--- config.mk ---
export PLATFORM = ihp-sg13g2
export DESIGN_NAME = rvfi_bus_dmem_write_check_flat
export DESIGN_NICKNAME = d
export VERILOG_FILES = /design/src/rtl/rvfi_bus_dmem_write_check_if.sv /design/src/rtl/rvfi_bus_dmem_write_check.sv /design/src/flat_wrapper.sv
export SDC_FILE = /design/constraint.sdc
export NUM_CORES = 1
export LEC_CHECK = 0
export BUFFER_PORTS_ARGS = -buffer_cell sg13g2_buf_4
export CORE_UTILIZATION = 30
export DETAILED_ROUTE_END_ITERATION = 6
export GPL_TIMING_DRIVEN = 0
export PLACE_DENSITY = 0.56
export SLEW_MARGIN = 30
export SYNTH_ARGS = -nofsm -noshare
export SYNTH_HDL_FRONTEND = slang
export SYNTH_SLANG_ARGS = --single-unit
--- constraint.sdc ---
create_clock -name clock -period 6.87 [get_ports clock]
set_input_delay 1.7175 -clock clock [delete_from_list [all_inputs] [get_ports clock]]
set_output_delay 1.7175 -clock clock [all_outputs]
set_load 0.01 [all_outputs]
--- src/rtl/rvfi_bus_dmem_write_check_if.sv ---
// Signal bundle for the bus data-write checker: retirement channels,
// bus channels, the tracked word address and the checker's verdict flags.
interface rvfi_bus_dmem_write_check_if #(
  parameter int NRET = 1,
  parameter int NBUS = 1,
  parameter int XLEN = 32
);
  // tracked word; tie to a rand-const register in the formal harness
  logic [XLEN-1:0]          dmem_addr;

  logic [NRET-1:0]          rvfi_valid;
  logic [NRET*XLEN-1:0]     rvfi_mem_addr;
  logic [NRET*XLEN/8-1:0]   rvfi_mem_wmask;
  logic [NRET*XLEN-1:0]     rvfi_mem_wdata;

  logic [NBUS-1:0]          rvfi_bus_valid;
  logic [NBUS-1:0]          rvfi_bus_data;
  logic [NBUS*XLEN-1:0]     rvfi_bus_addr;
  logic [NBUS*XLEN/8-1:0]   rvfi_bus_rmask;
  logic [NBUS*XLEN/8-1:0]   rvfi_bus_wmask;
  logic [NBUS*XLEN-1:0]     rvfi_bus_wdata;
  logic [NBUS-1:0]          rvfi_bus_fault;

  // registered verdicts for the previous cycle's traffic
  logic                     fail_unsol;
  logic                     fail_cover;
  logic                     fail_data;
  logic                     fail_timeout;
  logic                     assume_viol;
  logic [7:0]               fifo_count;

  modport master (
    output dmem_addr, rvfi_valid, rvfi_mem_addr, rvfi_mem_wmask, rvfi_mem_wdata,
           rvfi_bus_valid, rvfi_bus_data, rvfi_bus_addr, rvfi_bus_rmask,
           rvfi_bus_wmask, rvfi_bus_wdata, rvfi_bus_fault,
    input  fail_unsol, fail_cover, fail_data, fail_timeout, assume_viol, fifo_count
  );

  modport slave (
    input  dmem_addr, rvfi_valid, rvfi_mem_addr, rvfi_mem_wmask, rvfi_mem_wdata,
           rvfi_bus_valid, rvfi_bus_data, rvfi_bus_addr, rvfi_bus_rmask,
           rvfi_bus_wmask, rvfi_bus_wdata, rvfi_bus_fault,
    output fail_unsol, fail_cover, fail_data, fail_timeout, assume_viol, fifo_count
  );
endinterface

--- src/rtl/rvfi_bus_dmem_write_check.sv ---
// Bus data-write checker: every store retired to the tracked word must
// reach the bus byte-exact and in program order, with no unsolicited writes.
// Optional macro RISCV_FORMAL_BUS_WRITE_TIMEOUT_EN adds a bounded-liveness
// age check on the oldest pending store. Under FORMAL the verdicts also drive
// immediate assert/assume statements.
module rvfi_bus_dmem_write_check #(
  parameter int NRET    = 1,
  parameter int NBUS    = 1,
  parameter int XLEN    = 32,
  parameter int DEPTH   = 4,
  parameter int TIMEOUT = 16
) (
  input logic clock,
  input logic reset,
  input logic check,
  rvfi_bus_dmem_write_check_if.slave bus
);
  localparam int NB = XLEN / 8;
  localparam int PW = (DEPTH > 1) ? $clog2(DEPTH) : 1;
  localparam int CW = PW + 1;
  localparam logic [CW-1:0] FULL = CW'(DEPTH);

  // every address is considered reachable in this harness
  function automatic logic addr_valid(input logic [XLEN-1:0] a);
    return a == a;
  endfunction

  logic [NB-1:0]   mask_q [DEPTH];
  logic [NB-1:0]   mask_d [DEPTH];
  logic [XLEN-1:0] data_q [DEPTH];
  logic [XLEN-1:0] data_d [DEPTH];
  logic [PW-1:0]   wptr_q, wptr_d, rptr_q, rptr_d;
  logic [CW-1:0]   count_q, count_d;
  logic [NB-1:0]   head_mask_q, head_mask_d;
  logic            popped;
  logic            unsol, cover_err, data_err, asm_full, asm_fault, timeout_err;
  logic            fail_unsol_q, fail_unsol_d, fail_cover_q, fail_cover_d;
  logic            fail_data_q, fail_data_d, fail_timeout_q, fail_timeout_d;
  logic            assume_viol_q, assume_viol_d;

  // push retired stores, then drain bus writes against the FIFO head in channel order
  always_comb begin
    logic [XLEN-1:0] a;
    logic [NB-1:0]   m;
    mask_d      = mask_q;
    data_d      = data_q;
    wptr_d      = wptr_q;
    rptr_d      = rptr_q;
    count_d     = count_q;
    head_mask_d = head_mask_q;
    popped      = 1'b0;
    unsol       = 1'b0;
    cover_err   = 1'b0;
    data_err    = 1'b0;
    asm_full    = 1'b0;
    asm_fault   = 1'b0;
    for (int c = 0; c < NRET; c++) begin
      a = bus.rvfi_mem_addr[c*XLEN +: XLEN];
      m = bus.rvfi_mem_wmask[c*NB +: NB];
      if (bus.rvfi_valid[c] && a == bus.dmem_addr && addr_valid(bus.dmem_addr) && m != '0) begin
        if (count_d == FULL) begin
          asm_full = 1'b1;
        end else begin
          mask_d[wptr_d] = m;
          data_d[wptr_d] = bus.rvfi_mem_wdata[c*XLEN +: XLEN];
          if (count_d == '0) head_mask_d = m;
          wptr_d  = wptr_d + PW'(1);
          count_d = count_d + CW'(1);
        end
      end
    end
    for (int c = 0; c < NBUS; c++) begin
      if (bus.rvfi_bus_valid[c] && bus.rvfi_bus_data[c]) begin
        a = bus.rvfi_bus_addr[c*XLEN +: XLEN];
        for (int i = 0; i < NB; i++) begin
          for (int j = 0; j < NB; j++) begin
            if (a + XLEN'(i) == bus.dmem_addr + XLEN'(j)) begin
              if (bus.rvfi_bus_fault[c] &&
                  (bus.rvfi_bus_rmask[c*NB+i] || bus.rvfi_bus_wmask[c*NB+i]))
                asm_fault = 1'b1;
              if (bus.rvfi_bus_wmask[c*NB+i]) begin
                if (count_d == '0) begin
                  unsol = 1'b1;
                end else if (!head_mask_d[j]) begin
                  cover_err = 1'b1;
                end else begin
                  if (bus.rvfi_bus_wdata[c*XLEN + i*8 +: 8] != data_d[rptr_d][j*8 +: 8])
                    data_err = 1'b1;
                  head_mask_d[j] = 1'b0;
                end
              end
            end
          end
        end
        if (count_d != '0 && head_mask_d == '0) begin
          rptr_d      = rptr_d + PW'(1);
          count_d     = count_d - CW'(1);
          popped      = 1'b1;
          head_mask_d = (count_d != '0) ? mask_d[rptr_d] : '0;
        end
      end
    end
  end

`ifdef RISCV_FORMAL_BUS_WRITE_TIMEOUT_EN
  localparam int AW = $clog2(TIMEOUT + 1);
  logic [AW-1:0] age_q, age_d;

  // age the oldest pending store; restart on every pop or when empty
  always_comb begin
    age_d = age_q;
    if (popped || count_d == '0)
      age_d = '0;
    else if (count_q != '0 && age_q != AW'(TIMEOUT))
      age_d = age_q + AW'(1);
    timeout_err = (age_d >= AW'(TIMEOUT));
  end

  // age counter register
  always_ff @(posedge clock) begin
    if (reset) age_q <= '0;
    else       age_q <= age_d;
  end
`else
  // no liveness tracking in this build
  always_comb timeout_err = 1'b0;
`endif

  // verdicts are suppressed while reset is held; assumption hits ignore check
  always_comb begin
    fail_unsol_d   = !reset && check && unsol;
    fail_cover_d   = !reset && check && cover_err;
    fail_data_d    = !reset && check && data_err;
    fail_timeout_d = !reset && check && timeout_err;
    assume_viol_d  = !reset && (asm_full || asm_fault);
  end

  // control state and verdict registers
  always_ff @(posedge clock) begin
    if (reset) begin
      wptr_q         <= '0;
      rptr_q         <= '0;
      count_q        <= '0;
      head_mask_q    <= '0;
      fail_unsol_q   <= 1'b0;
      fail_cover_q   <= 1'b0;
      fail_data_q    <= 1'b0;
      fail_timeout_q <= 1'b0;
      assume_viol_q  <= 1'b0;
    end else begin
      wptr_q         <= wptr_d;
      rptr_q         <= rptr_d;
      count_q        <= count_d;
      head_mask_q    <= head_mask_d;
      fail_unsol_q   <= fail_unsol_d;
      fail_cover_q   <= fail_cover_d;
      fail_data_q    <= fail_data_d;
      fail_timeout_q <= fail_timeout_d;
      assume_viol_q  <= assume_viol_d;
    end
  end

  // FIFO payload storage, meaningful only under the valid pointers
  always_ff @(posedge clock) begin
    mask_q <= mask_d;
    data_q <= data_d;
  end

`ifdef FORMAL
  // formal view of the same verdicts
  always_comb begin
    if (!reset) begin
      assume (!asm_full && !asm_fault);
      assert (!check || !(unsol || cover_err || data_err || timeout_err));
    end
  end
`endif

  assign bus.fail_unsol   = fail_unsol_q;
  assign bus.fail_cover   = fail_cover_q;
  assign bus.fail_data    = fail_data_q;
  assign bus.fail_timeout = fail_timeout_q;
  assign bus.assume_viol  = assume_viol_q;
  assign bus.fifo_count   = 8'(count_q);
endmodule

--- src/flat_wrapper.sv ---
// flat-port wrapper written by rule: the top's interface ports become plain ports
module rvfi_bus_dmem_write_check_flat 
#(
  parameter int NRET    = 1,
  parameter int NBUS    = 1,
  parameter int XLEN    = 32,
  parameter int DEPTH   = 4,
  parameter int TIMEOUT = 16
)
  (clock, reset, check, bus_dmem_addr, bus_rvfi_valid, bus_rvfi_mem_addr, bus_rvfi_mem_wmask, bus_rvfi_mem_wdata, bus_rvfi_bus_valid, bus_rvfi_bus_data, bus_rvfi_bus_addr, bus_rvfi_bus_rmask, bus_rvfi_bus_wmask, bus_rvfi_bus_wdata, bus_rvfi_bus_fault, bus_fail_unsol, bus_fail_cover, bus_fail_data, bus_fail_timeout, bus_assume_viol, bus_fifo_count);
  rvfi_bus_dmem_write_check_if #(.NRET(NRET), .NBUS(NBUS), .XLEN(XLEN)) bus_i ();
  input logic clock;
  input logic reset;
  input logic check;
  input wire logic [$bits(bus_i.dmem_addr)-1:0] bus_dmem_addr;
  input wire logic [$bits(bus_i.rvfi_valid)-1:0] bus_rvfi_valid;
  input wire logic [$bits(bus_i.rvfi_mem_addr)-1:0] bus_rvfi_mem_addr;
  input wire logic [$bits(bus_i.rvfi_mem_wmask)-1:0] bus_rvfi_mem_wmask;
  input wire logic [$bits(bus_i.rvfi_mem_wdata)-1:0] bus_rvfi_mem_wdata;
  input wire logic [$bits(bus_i.rvfi_bus_valid)-1:0] bus_rvfi_bus_valid;
  input wire logic [$bits(bus_i.rvfi_bus_data)-1:0] bus_rvfi_bus_data;
  input wire logic [$bits(bus_i.rvfi_bus_addr)-1:0] bus_rvfi_bus_addr;
  input wire logic [$bits(bus_i.rvfi_bus_rmask)-1:0] bus_rvfi_bus_rmask;
  input wire logic [$bits(bus_i.rvfi_bus_wmask)-1:0] bus_rvfi_bus_wmask;
  input wire logic [$bits(bus_i.rvfi_bus_wdata)-1:0] bus_rvfi_bus_wdata;
  input wire logic [$bits(bus_i.rvfi_bus_fault)-1:0] bus_rvfi_bus_fault;
  output wire logic [$bits(bus_i.fail_unsol)-1:0] bus_fail_unsol;
  output wire logic [$bits(bus_i.fail_cover)-1:0] bus_fail_cover;
  output wire logic [$bits(bus_i.fail_data)-1:0] bus_fail_data;
  output wire logic [$bits(bus_i.fail_timeout)-1:0] bus_fail_timeout;
  output wire logic [$bits(bus_i.assume_viol)-1:0] bus_assume_viol;
  output wire logic [$bits(bus_i.fifo_count)-1:0] bus_fifo_count;
  assign bus_i.dmem_addr = bus_dmem_addr;
  assign bus_i.rvfi_valid = bus_rvfi_valid;
  assign bus_i.rvfi_mem_addr = bus_rvfi_mem_addr;
  assign bus_i.rvfi_mem_wmask = bus_rvfi_mem_wmask;
  assign bus_i.rvfi_mem_wdata = bus_rvfi_mem_wdata;
  assign bus_i.rvfi_bus_valid = bus_rvfi_bus_valid;
  assign bus_i.rvfi_bus_data = bus_rvfi_bus_data;
  assign bus_i.rvfi_bus_addr = bus_rvfi_bus_addr;
  assign bus_i.rvfi_bus_rmask = bus_rvfi_bus_rmask;
  assign bus_i.rvfi_bus_wmask = bus_rvfi_bus_wmask;
  assign bus_i.rvfi_bus_wdata = bus_rvfi_bus_wdata;
  assign bus_i.rvfi_bus_fault = bus_rvfi_bus_fault;
  assign bus_fail_unsol = bus_i.fail_unsol;
  assign bus_fail_cover = bus_i.fail_cover;
  assign bus_fail_data = bus_i.fail_data;
  assign bus_fail_timeout = bus_i.fail_timeout;
  assign bus_assume_viol = bus_i.assume_viol;
  assign bus_fifo_count = bus_i.fifo_count;
  rvfi_bus_dmem_write_check #(.NRET(NRET), .NBUS(NBUS), .XLEN(XLEN), .DEPTH(DEPTH), .TIMEOUT(TIMEOUT)) u_core (.clock(clock), .reset(reset), .check(check), .bus(bus_i));
endmodule
---- Word level (Yosys, flattened, before mapping) ----
Cells that the tools add are included.
word-level totals
  register bits after elaboration ......... 159
  output and inout bits ................... 13
  input bits .............................. 179
  logic and storage cells ................. 432
cells by class
  add/subtract/negate cells ............... 10
  reductions and logical operators ........ 28
  bitwise gates (word level) .............. 4
  $lt $le $gt $ge ......................... 4
  eq/ne operators ......................... 34
  muxes and demuxes ....................... 336
operators with widths
  cell                   number
  $eq 32x32->1           17
  $mux 1                 310
  $mux 128               2
  $add 32x2->32 const B  4
  $bwmux 128             1
  $ne 8x8->1             16
  $mux 32                3
  $add 32x1->32 const B  2
  $bmux 32 s2            1
  $demux 32 s2           1
  $mux 4                 9
  $mux 16                2
  $bwmux 16              1
  $logic_and 1x1->1      14
  $mux 3                 4
  $ge 3x3->1 const B     3
  $not 2->3              3
  $bmux 4 s2             1
  $demux 4 s2            1
  $logic_not 3->1        2
  $reduce_bool 3->1      2
  $logic_or 1x1->1       5
  $add 2x1->2 const B    2
  $logic_not 4->1        1
  8 further kinds        9

---- Depth between registers and ports, before layout ----
Gate-level depths: netlist of run 1.
  word-level depth ........................ 98
  mapped depth ............................ 21
  depth with buffers taken out ............ 13

---- Least setup slack after synthesis of run 1 ----
Ideal clock, no wire load.
  kind .................................... input-to-reg
  start ................................... input port bus_dmem_addr[4]
  end ..................................... register u_core.count_q[1]
  stages on the path ...................... 19
  setup time .............................. 0.120 ns
  path slack .............................. 2.851 ns
  data required time ...................... 6.750 ns
  arrival ................................. 3.899 ns
  cell sequence ........................... buf_8 -> and4_1 -> buf_4 -> nand4_1 -> buf_4 -> or4_1 -> a22oi_1 -> nand4_1 -> nor4_2 -> and2_1 -> buf_8 -> a221oi_1 -> buf_4 -> a221oi_1 -> nand3b_1 -> buf_4 -> and3_1 -> nor3_2 -> nor3_2
on the way
  longest elaborated chain between the ends .. 25
  elaborated cells between the ends (all ways) .. 95
RTL lines
  what                                                    RTL line                          text
  start, declared                                         flat_wrapper.sv:15                input wire logic [$bits(bus_i.dmem_addr)-1:0] bus_dmem_addr;
  branches (longest 24 deep; another with $add 32x1->32)  n/a
  $mux 3 *                                                rvfi_bus_dmem_write_check.sv:73   if (bus.rvfi_bus_valid[c] && bus.rvfi_bus_data[c]) begin
  end signal, assigned                                    rvfi_bus_dmem_write_check.sv:153  count_q <= count_d;
  end, declared                                           rvfi_bus_dmem_write_check.sv:33   logic [CW-1:0] count_q, count_d;
Every way passes the cells marked *. The select of a mux whose other input is x is not followed.
A chain may end at the register's enable or synchronous reset.

---- Worst setup path in the final report of run 1 ----
  start ................................... input port bus_dmem_addr[1]
  end ..................................... register u_core.fail_data_q, in the netlist u_core.bus.fail_data
on the way
  longest elaborated chain between the ends .. 94
  elaborated cells between the ends (all ways) .. 179
RTL lines
  what                                         RTL line                          text
  $eq 32x32->1                                 rvfi_bus_dmem_write_check.sv:60   if (bus.rvfi_valid[c] && a == bus.dmem_addr && addr_valid(bus.dmem_addr) && m != '0) begin
  $logic_and 1x1->1 (2 in series)              rvfi_bus_dmem_write_check.sv:60
  $mux 128                                     rvfi_bus_dmem_write_check.sv:60
  $bmux 32 s2                                  rvfi_bus_dmem_write_check.sv:87   if (bus.rvfi_bus_wdata[c*XLEN + i*8 +: 8] != data_d[rptr_d][j*8 +: 8])
  $mux 32 (not written as such) (2 in series)  rvfi_bus_dmem_write_check.sv:87
  $ne 8x8->1                                   rvfi_bus_dmem_write_check.sv:87
  $mux 1                                       rvfi_bus_dmem_write_check.sv:87
  $mux 1                                       rvfi_bus_dmem_write_check.sv:84   end else if (!head_mask_d[j]) begin
  (+76 left out)                               n/a
  $mux 1                                       rvfi_bus_dmem_write_check.sv:77   if (a + XLEN'(i) == bus.dmem_addr + XLEN'(j)) begin
  $mux 1                                       rvfi_bus_dmem_write_check.sv:87
  $mux 1                                       rvfi_bus_dmem_write_check.sv:84
  $mux 1                                       rvfi_bus_dmem_write_check.sv:82   if (count_d == '0) begin
  $mux 1                                       rvfi_bus_dmem_write_check.sv:81   if (bus.rvfi_bus_wmask[c*NB+i]) begin
  $mux 1 *                                     rvfi_bus_dmem_write_check.sv:77
  $mux 1 *                                     rvfi_bus_dmem_write_check.sv:73
  $logic_and 1x1->1 *                          rvfi_bus_dmem_write_check.sv:133  fail_data_d = !reset && check && data_err;
  end signal, assigned                         rvfi_bus_dmem_write_check.sv:157  fail_data_q <= fail_data_d;
  end, declared                                rvfi_bus_dmem_write_check.sv:38   logic fail_data_q, fail_data_d, fail_timeout_q, fail_timeout_d;
Mark *: on every way between the ends. The rest lies on a longest branch, timed or not. The select of a mux whose other input is x is not followed.

==> key figures, run 1 <==
Outcome
  – Status: finished with violations
  – Failing checks: max-fanout violations

Detailed routing
  – Routed WL: 112600 um
  – DRT Pass-1 Iters: 5
  – Routed via count: 19.16k
  – DRT antenna net count: 0
  – Vias/cell: 7.079
  – Wire per inst: 41.62 um
  – WL Metal2: 48240 um
  – Metal4 WL: 12240 um
  – Metal3 wire len: 51570 um
  – Detailed-route DRC error count: 0
  – Max Used Layer: Metal5
  – Initial drt markers: 1824

Logic synthesis
  – Synth area leader: dfrbpq_1
  – Cells after Synth: 2317
  – Ranking of synthesized cells by area: dfrbpq_1 24%, mux2_1 13%, xnor2_1 8.5%
  – Post-synthesis sequential area ratio: 24.15%
  – Yosys top cell area share: 24.15%
  – Yosys warning count: 1
  – Post-synth design cell area: 32260 um^2
  – Post-Syn Area per Cell: 13.92 um^2
  – Distinct cell type count after synthesis: 39
  – Prevailing post-synth register cell: dfrbpq_1
  – Yosys reg bits: 159

Pwr
  – Total power: 3.074 mW
  – Gate power share: 12.3%
  – NetSw: 0.6415 mW
  – Sw Share: 20.87%
  – Clk pwr share: 46.9%
  – Leakage: 4498 nW
  – Pwr/cell area: 82.12 nW/um^2
  – Maximum VDD drop: 3614 uV
  – Reg power frac: 40.9%
  – P_int: 2.428 mW

STA
  – Max-fanout violation count: 1
  – # setup viols final: 0
  – Worst hold slack: 0.2855 ns
  – Fmax: 0.1804 GHz
  – Final TNS setup: 0 ns
  – Final Cycle Share: 80.67%
  – RSZ-0062 raised after global routing: false
  – Final Hold Fails: 0
  – Worst clock skew: 0.01315 ns
  – Max Slew Vio Count: 0
  – Worst-margin pin slew: 0.5703 ns
  – Final setup margin: 1.328 ns
  – Relative slew margins: 77.26%
  – Fin crit period: 5.542 ns

Clocking
  – CTS tree: done
  – Clk sinks: 159
  – H-tree depth: 5
  – # Post-CTS Setup Buffers: 0
  – Clock Tree Root: buf_16
  – Total CTS buffers: 49
  – Clk buf depth: 3
  – Post_cts resized: 0
  – Hold-fix buffers at CTS: 0
  – Worst-Skew Late Latency: 0.30 ns
  – Clock Pin Slew Worst Setup and Hold Paths: 0.03 ns

Global route
  – Grt total ovfl: 0
  – Total GRT Usage: 10.89%
  – Largest net degree at the start of global routing: 17
  – Global-route wire length before repair: 158100 um
  – Vias in the first global route: 18.59k
  – Initial antenna violation count: 1

Placement
  – DP Worst Slack: 1.081 ns
  – DP Cell Count: 2656
  – GPL Wtd Cong: 0.5998
  – IO buf count: 67
  – Placed instance area: 35210 um^2
  – Detail Placement HPWL: 93600 um

Floorplanning
  – FP Rows: 86
  – Die height: 362.9 um
  – Die W: 362.9 um
  – # Taps: 0
  – Starting Density: 30.31%
  – Die area: 131700 um^2
  – I/O pin total: 192
  – Core area: 106400 um^2

Worst setup path
  – CP Data Required Time: 7.04 ns
  – Worst path arrival time: 5.71 ns
  – Crit path top cell by count: buf_1
  – Buf/Inv on CP: 9
  – CP startpoint kind: input port
  – Critical-path cell list: buf_8 > buf_1 > xor2_1 > nor4_1 > and4_1 > buf_8 > buf_1 > nand4_1 > buf_2 > buf_4 > buf_1 > buf_4 > buf_1 > mux2_1 > xor2_1 > nor4_1 > a221oi_1 > a221oi_1 > and4_1 > a21o_1 > a221oi_1
  – CP max stage cell: nor4_1
  – Cell family contributing the most delay on the critical path: simple AND/OR/NAND/NOR gates
  – Critical path capture point type: register
  – CP max FO: 8
  – CP peak stage delay: 0.43 ns
  – Reg2reg setup slack: 3.05 ns
  – Critical path class: in -> reg

Final layout
  – Finished Core Util: 35.18%
  – Layout Cells excl Fill: 2706
  – Share of cells above drive strength 1: 10.27%
  – Inserted Diodes: 0
  – Nets: 2886
  – Number of fill cells in the layout: 6987
  – Area delta synth->final: 16.04%
  – Post-Layout Inst Area: 37430 um^2

Hold path
  – Hold WC Path Type: reg -> reg

Run
  – # Max-Cap Violations: 0
metal layers:
| metal | GRT usage, % | up-vias |
|---|---|---|
| Metal1 | - | 8809 |
| Metal2 | 24.57 | 8957 |
| Metal3 | 18.02 | 1335 |
| Metal4 | 1.623 | 55 |
| Metal5 | 0.05187 | - |
power by group through the flow:
stage	Combinational [mW]	Clock [mW]	Sequential, mW
final	0.377	1.44	1.26
after global routing	0.401	1.49	1.26
after CTS	0.364	1.45	1.26
after detailed placement	0.362	0	1.27
after global placement	0.350	0	1.26
after floorplan	0.237	0	1.26
final cells by class:
cell class                      instances  area, um^2  share of cell area [%]
Clock inverter                          1       5.443                 0.01454
Sequential cell                       159        7789                   20.81
Buffer                                353        3487                   9.316
Clock buffer                           49        2223                   5.937
Tie cell                              165        1198                   3.199
Multi-Input combinational cell       1752       20690                   55.27
Inverter                               51       277.6                  0.7416
Timing Repair Buffer                  176        1764                   4.711
cells in the mapped netlist (4+ instances only):
master / n
and2_1: 64
dfrbpq_1: 159
a221oi_1: 47
nor4_1: 63
buf_4: 46
nor2b_1: 41
nor2_1: 116
or3_1: 10
mux4_1: 4
a21o_1: 29
inv_1: 51
nor3_2: 7
nor4_2: 10
nand2b_1: 28
xnor2_1: 190
nand3_1: 112
and4_1: 31
nand2_1: 130
o21ai_1: 126
xor2_1: 113
mux2_1: 230
nand3b_1: 4
a22oi_1: 58
or2_1: 18
nor2_2: 7
buf_2: 56
and3_1: 31
a21oi_1: 91
nand4_1: 101
or4_1: 15
buf_1: 221
buf_8: 30
nor3_1: 70
state kept, by name, summed over array words and instances, names as in the netlist:
signal and count:
u_core.data_q 128, u_core.mask_q 16, u_core.head_mask_q 4, u_core.count_q 3, u_core.rptr_q 2, u_core.wptr_q 2, u_core.bus.assume_viol 1, u_core.bus.fail_cover 1
u_core.bus.fail_data 1, u_core.bus.fail_unsol 1
cells in the final DEF (no fill, tap or decap), types with 6 or more instances in the layout:
| cell | netlist | routed |
|---|---|---|
| a21o_1 | 29 | 29 |
| a21oi_1 | 91 | 91 |
| a221oi_1 | 47 | 47 |
| a22oi_1 | 58 | 58 |
| and2_1 | 64 | 64 |
| and3_1 | 31 | 31 |
| and4_1 | 31 | 31 |
| buf_1 | 221 | 330 |
| buf_16 | 0 | 49 |
| buf_2 | 56 | 56 |
| buf_4 | 46 | 113 |
| buf_8 | 30 | 30 |
| dfrbpq_1 | 159 | 159 |
| inv_1 | 51 | 52 |
| mux2_1 | 230 | 230 |
| nand2_1 | 130 | 130 |
| nand2b_1 | 28 | 28 |
| nand3_1 | 112 | 112 |
| nand4_1 | 101 | 101 |
| nor2_1 | 116 | 116 |
| nor2_2 | 7 | 7 |
| nor2b_1 | 41 | 41 |
| nor3_1 | 70 | 70 |
| nor3_2 | 7 | 7 |
| nor4_1 | 63 | 63 |
| nor4_2 | 10 | 10 |
| o21ai_1 | 126 | 126 |
| or2_1 | 18 | 18 |
| or3_1 | 10 | 10 |
| or4_1 | 15 | 15 |
| tiehi | 1 | 159 |
| tielo | 1 | 6 |
| xnor2_1 | 190 | 190 |
| xor2_1 | 113 | 113 |
final timing paths:
check | startpoint | end | cells after the start
worst min register to register | u_core.data_q[85] | u_core.data_q[85] | 2
worst max register to register | u_core.rptr_q[0] | u_core.bus.fail_data | 19
worst min-delay path | u_core.data_q[85] | u_core.data_q[85] | 2
worst max-delay path | bus_dmem_addr[1] | u_core.bus.fail_data | 21
worst reg2reg max path, stage delays in order, from the launching register on:
cell	delay (ns)
dfrbpq_1	0.17
buf_1	0.26
or2_1	0.14
buf_1	0.09
a221oi_1	0.07
buf_1	0.20
nand4_1	0.15
buf_2	0.16
buf_4	0.14
buf_1	0.31
buf_4	0.22
buf_1	0.31
mux2_1	0.26
xor2_1	0.11
nor4_1	0.34
a221oi_1	0.22
a221oi_1	0.13
and4_1	0.21
a21o_1	0.13
a221oi_1	0.07
kinds of logic after synthesis:
group                     synth area share (%)
muxes                                    13.41
AOI/OAI and AO/OA                        11.40
xor gates and xnor gates                 13.63
and+or+nand+nor                          25.69
DFF                                      24.15
other                                  0.04500
buffers and inverters                    11.67
Note: power is estimated with default switching activity, not from simulation.
==> run 2, diff against run 1 <==
ABC_AREA = 1   (was default)
PLACE_DENSITY = 0.58   (was 0.56)
clock period = 5.05 ns   (was 6.87 ns; I/O delays follow)
==> key figures, run 2 <==
Outcome
  – Status: finished with violations
  – Failing checks: max-fanout violations

STA
  – Max-fanout violation count: 1
  – Final Cycle Share: 92.62%
  – Final setup margin: 0.3728 ns
  – Final Hold Fails: 0
  – # setup viols final: 0
  – Fin crit period: 4.677 ns
  – Worst hold slack: 0.2889 ns
  – Max Slew Vio Count: 0
  – Final TNS setup: 0 ns
  – Relative slew margins: 79.23%
  – RSZ-0062 raised after global routing: false
  – Worst-margin pin slew: 0.5209 ns
  – Fmax: 0.2138 GHz
  – Worst clock skew: 0.01474 ns

Run
  – # Max-Cap Violations: 0

Worst setup path
  – Worst path arrival time: 4.84 ns
  – Cells on worst reg2reg path: 31
  – Critical path class: in -> reg
  – CP peak stage delay: 0.30 ns
  – CP max stage cell: xnor2_1
  – Critical path capture point type: register
  – CP max FO: 8
  – Buf/Inv on CP: 7
  – Reg2reg setup slack: 1.19 ns
  – CP startpoint kind: input port
  – RR Endpoint: u_core.bus.fail_data
  – R2R Path Start: u_core.count_q[1]
  – Cell family contributing the most delay on the critical path: simple AND/OR/NAND/NOR gates
  – Crit path top cell by count: nand2_1
  – CP Data Required Time: 5.21 ns

Placement
  – Placed instance area: 34100 um^2
  – IO buf count: 127
  – Detail Placement HPWL: 87980 um
  – DP Cell Count: 3062
  – GPL Wtd Cong: 0.5776
  – DP Worst Slack: 0.1174 ns

Final layout
  – Max FFs per register: 128
  – Commonest non-fill, non-tap cell in the layout: nand2_1
  – Post-Layout Inst Area: 36350 um^2
  – Largest register by flop count: u_core.data_q
  – Area delta synth->final: 19.18%
  – Biggest regs: u_core.data_q (128), u_core.mask_q (16), u_core.head_mask_q (4)
  – Most frequent cells in the layout: 637 x nand2_1, 300 x nor2_1, 259 x inv_1
  – Nets: 3293
  – Share of cells above drive strength 1: 13.40%
  – Finished Core Util: 36.41%
  – Inserted Diodes: 0
  – Layout Cells excl Fill: 3113

Logic synthesis
  – Count leader, synth: nand2_1
  – Ranking of synthesized cells by area: dfrbpq_1 26%, nand2_1 15%, xnor2_1 9.5%
  – Synth area leader: dfrbpq_1
  – Post-Syn Area per Cell: 11.33 um^2
  – Cells after Synth: 2693
  – Yosys reg bits: 159
  – Distinct cell type count after synthesis: 39
  – Yosys warning count: 1
  – Yosys top cell area share: 25.54%
  – Prevailing post-synth register cell: dfrbpq_1
  – Post-synth design cell area: 30500 um^2
  – Post-synthesis sequential area ratio: 25.54%
  – Commonest cells in the netlist: 637 x nand2_1, 300 x nor2_1, 258 x inv_1, 199 x xnor2_1, 159 x dfrbpq_1

Floorplanning
  – Die area: 125200 um^2
  – Die W: 353.9 um
  – FP Rows: 83
  – Starting Density: 30.55%
  – Core area: 99840 um^2
  – # Taps: 0
  – Die height: 353.9 um
  – I/O pin total: 192

Detailed routing
  – Routed WL: 104400 um
  – Vias/cell: 6.168
  – DRT antenna net count: 0
  – Max Used Layer: Metal5
  – WL Metal2: 44440 um
  – Routed via count: 19.20k
  – Initial drt markers: 1598
  – Wire per inst: 33.54 um
  – Metal3 wire len: 51540 um
  – Detailed-route DRC error count: 0
  – Metal4 WL: 7483 um
  – DRT Pass-1 Iters: 5

Pwr
  – P_int: 3.308 mW
  – NetSw: 0.8809 mW
  – Sw Share: 21.01%
  – Clk pwr share: 46.4%
  – Maximum VDD drop: 2525 uV
  – Leakage: 4098 nW
  – Reg power frac: 40.8%
  – Gate power share: 12.9%
  – Total power: 4.193 mW
  – Pwr/cell area: 115.3 nW/um^2

Clocking
  – Clk sinks: 159
  – Post_cts resized: 0
  – Worst-Skew Late Latency: 0.30 ns
  – Clock Tree Root: buf_16
  – Total CTS buffers: 49
  – H-tree depth: 5
  – Clk buf depth: 3
  – Clock Pin Slew Worst Setup and Hold Paths: 0.02 ns
  – CTS tree: done

Global route
  – Grt total ovfl: 0
  – Global-route wire length before repair: 149000 um
  – Initial antenna violation count: 0
  – Total GRT Usage: 10.64%
  – Largest net degree at the start of global routing: 17
  – Vias in the first global route: 18.92k

Hold path
  – Hold path start: u_core.data_q[100]
  – Hold path cells: 2
  – Worst Hold End: u_core.data_q[100]
  – Hold WC Path Type: reg -> reg
-- run 2: cell types whose count changed after synthesis, moves of 40 or more --
cell | before | now
nor2_2 | 7 | 60
mux2_1 | 230 | 0
nand4_1 | 101 | 144
xor2_1 | 113 | 31
nand2b_1 | 28 | 71
and2_1 | 64 | 24
nand2_1 | 130 | 637
inv_1 | 51 | 258
buf_1 | 221 | 101
nor2_1 | 116 | 300
-- run 2: what timing repair did --
item,in CTS,in global routing
setup buffers,0,1
setup endpoints to repair,0,1
hold buffers,0,0
-- run 2: power groups by stage --
stage | clock, mW | combinational, mW | sequential [mW]
6_report | 1.94 | 0.540 | 1.71
4_1_cts | 1.95 | 0.522 | 1.71
3_5_place_dp | 0 | 0.520 | 1.72
2_1_floorplan | 0 | 0.313 | 1.72
3_3_place_gp | 0 | 0.516 | 1.72
5_1_grt | 2.01 | 0.582 | 1.71
-- run 2: final cells by class --
| type | instances | area, um^2 |
|---|---|---|
| repair buffers | 207 | 2440 |
| clock inverters | 1 | 5.443 |
| fillers | 6792 | 63490 |
| plain buffers | 193 | 2025 |
| clock buffers | 49 | 2223 |
| tie cells | 165 | 1198 |
| flip-flops and latches | 159 | 7789 |
| inverters | 283 | 1600 |
| multi-input cells | 2056 | 19070 |
-- run 2: worst max-delay path by stage --
stage	from	endpoint	slack (ns)	depth (start not counted)
floorplan	bus_dmem_addr[3]	u_core.head_mask_q[0]	1.61	28
global placement	bus_dmem_addr[24]	u_core.bus.fail_data	0.42	26
detailed placement	bus_dmem_addr[24]	u_core.bus.fail_data	0.12	31
CTS	bus_dmem_addr[24]	u_core.bus.fail_data	0.39	31
global route	bus_dmem_addr[24]	u_core.bus.fail_data	0.05	28
finish	bus_dmem_addr[24]	u_core.bus.fail_data	0.37	31
-- run 2: cells by family after synthesis --
family	share of synthesized area (%)
other	0.04759
DFF	25.54
buffers and inverters	11.89
xor gates and xnor gates	10.95
AOI/OAI and AO/OA	7.445
and+or+nand+nor	44.14
-- run 2: per-layer routing --
| metal | vias to the layer above | GRT usage [%] |
|---|---|---|
| Metal5 | - | 0.2251 |
| Metal4 | 54 | 0.6017 |
| Metal3 | 873 | 19.10 |
| Metal2 | 8899 | 22.92 |
| Metal1 | 9376 | - |
-- run 2: tightest hold or removal path, stage by stage, from the launching register on --
cell      delay [ns]
dfrbpq_1        0.16
nand2_1         0.03
nand2_1         0.05
==> run 3, diff against run 2 <==
MAX_ROUTING_LAYER = Metal4   (was default)
==> key figures, run 3 (synthesized netlist as in run 2, its figures left out) <==
Outcome
  – Status: finished with violations
  – Failing checks: max-fanout violations

Pwr
  – Maximum VDD drop: 2515 uV
  – Clk pwr share: 46.3%
  – Pwr/cell area: 115.3 nW/um^2
  – Reg power frac: 40.8%
  – Leakage: 4098 nW
  – Gate power share: 12.9%
  – P_int: 3.308 mW
  – NetSw: 0.8785 mW
  – Sw Share: 20.96%

STA
  – Max-fanout violation count: 1
  – Fmax: 0.2115 GHz
  – Final Cycle Share: 93.64%
  – Relative slew margins: 80.32%
  – Worst-margin pin slew: 0.4934 ns
  – Worst clock skew: 0.02862 ns
  – Final TNS setup: 0 ns
  – RSZ-0062 raised after global routing: false
  – Final Hold Fails: 0
  – Max Slew Vio Count: 0
  – # setup viols final: 0
  – Worst hold slack: 0.2907 ns
  – Fin crit period: 4.729 ns

Final layout
  – Commonest non-fill, non-tap cell in the layout: nand2_1
  – Largest register by flop count: u_core.data_q
  – Area delta synth->final: 19.18%
  – Max FFs per register: 128
  – Biggest regs: u_core.data_q (128), u_core.mask_q (16), u_core.head_mask_q (4)
  – Multi-input gate area: 19070 um^2
  – Share of cells above drive strength 1: 13.40%
  – Inserted Diodes: 0
  – Nets: 3293
  – Most frequent cells in the layout: 637 x nand2_1, 300 x nor2_1, 259 x inv_1
  – Register area: 7789 um^2
  – Number of fill cells in the layout: 6792

Global route
  – Total GRT Usage: 14.68%
  – Global-route wire length before repair: 149600 um
  – Vias in the first global route: 19.06k
  – Largest net degree at the start of global routing: 17
  – Initial antenna violation count: 0
  – Grt total ovfl: 0

Clocking
  – Clock Pin Slew Worst Setup and Hold Paths: 0.02 ns
  – Clk buf depth: 3
  – CTS tree: done
  – Hold-fix buffers at CTS: 0
  – H-tree depth: 5
  – Clk sinks: 159
  – Total CTS buffers: 49
  – Worst-Skew Late Latency: 0.30 ns
  – Clock Tree Root: buf_16

Floorplanning
  – Die W: 353.9 um
  – # Taps: 0
  – I/O pin total: 192
  – Die height: 353.9 um
  – Core area: 99840 um^2
  – Starting Density: 30.55%
  – Die area: 125200 um^2
  – FP Rows: 83

Worst setup path
  – Buf/Inv on CP: 8
  – Crit path top cell by count: nor2_1
  – CP max stage cell: nor4_1
  – CP peak stage delay: 0.42 ns
  – CP startpoint kind: input port
  – CP max FO: 8
  – Cell family contributing the most delay on the critical path: simple AND/OR/NAND/NOR gates
  – CP Data Required Time: 5.20 ns
  – Critical path capture point type: register
  – Worst path arrival time: 4.88 ns
  – Critical path class: in -> reg

Placement
  – GPL Wtd Cong: 0.7253
  – Detail Placement HPWL: 87980 um
  – IO buf count: 127

Detailed routing
  – Routed WL: 104200 um
  – Wire per inst: 33.46 um
  – DRT antenna net count: 0
  – Routed via count: 19.15k
  – Vias/cell: 6.151
  – Initial drt markers: 1489
  – Detailed-route DRC error count: 0
  – DRT Pass-1 Iters: 5

Hold path
  – Hold WC Path Type: reg -> reg

Run
  – # Max-Cap Violations: 0
[run 3: cell counts in the layout (fill, tap and decap cells not counted)]
No cell type changed its count.
[run 3: layer usage]
layer   share of wire (%)  routed length [um]  track usage (%)
Metal5                  0                   0                -
Metal4                6.9                7170           0.4605
Metal3                 50               52320            19.27
Metal2                 43               44670            23.10
[run 3: worst paths after layout]
path	startpoint	endpoint	slack (ns)	cells past startpoint
max	bus_dmem_addr[24]	u_core.bus.fail_data	0.32	28
min	u_core.data_q[100]	u_core.data_q[100]	0.29	2
max reg2reg	u_core.count_q[0]	u_core.bus.fail_data	1.22	31
min reg2reg	u_core.data_q[100]	u_core.data_q[100]	0.29	2
[run 3: worst reg2reg max path, delay by kind of cell, from the launching register on]
kind / cells / stage delay [ns]
xor+xnor: 1 / 0.13
compound gates: 1 / 0.06
simple gates: 22 / 2.11
flops: 1 / 0.23
buf+inv: 7 / 1.18
[run 3: final cells by class]
type / count / area share (%)
clock inverter: 1 / 0.01497
tie: 165 / 3.294
sequential: 159 / 21.43
timing repair buffer: 207 / 6.713
clock buffer: 49 / 6.114
multi-input combinational: 2056 / 52.47
buffer: 193 / 5.570
inverter: 283 / 4.402
[run 3: timing repair]
| item | 4_1_cts | 5_1_grt |
|---|---|---|
| endpoints found under the setup margin | 0 | 1 |
| gates resized for setup | 0 | 0 |
| hold endpoints to repair | 0 | 0 |
| setup buffers | 0 | 1 |
[run 3: through the flow]
stage	util, %	instance area [um^2]	worst slack [ns]	power (mW)	instances
finish	36.41	36350	0.3213	4.190	3113
global route	36.41	36350	0.03305	4.300	3113
CTS	36.39	36330	0.3917	4.179	3112
detailed placement	34.15	34100	0.1174	2.242	3062
global placement	33.58	33530	0.4218	2.237	2983
floorplan	-	31680	1.606	2.034	2856
[run 3: power by group through the flow]
stage	Clock [mW]	Sequential (mW)	Combinational, mW
floorplan	0	1.72	0.313
global placement	0	1.72	0.516
detailed placement	0	1.72	0.520
CTS	1.95	1.71	0.522
global route	2.01	1.71	0.582
finish	1.94	1.71	0.540
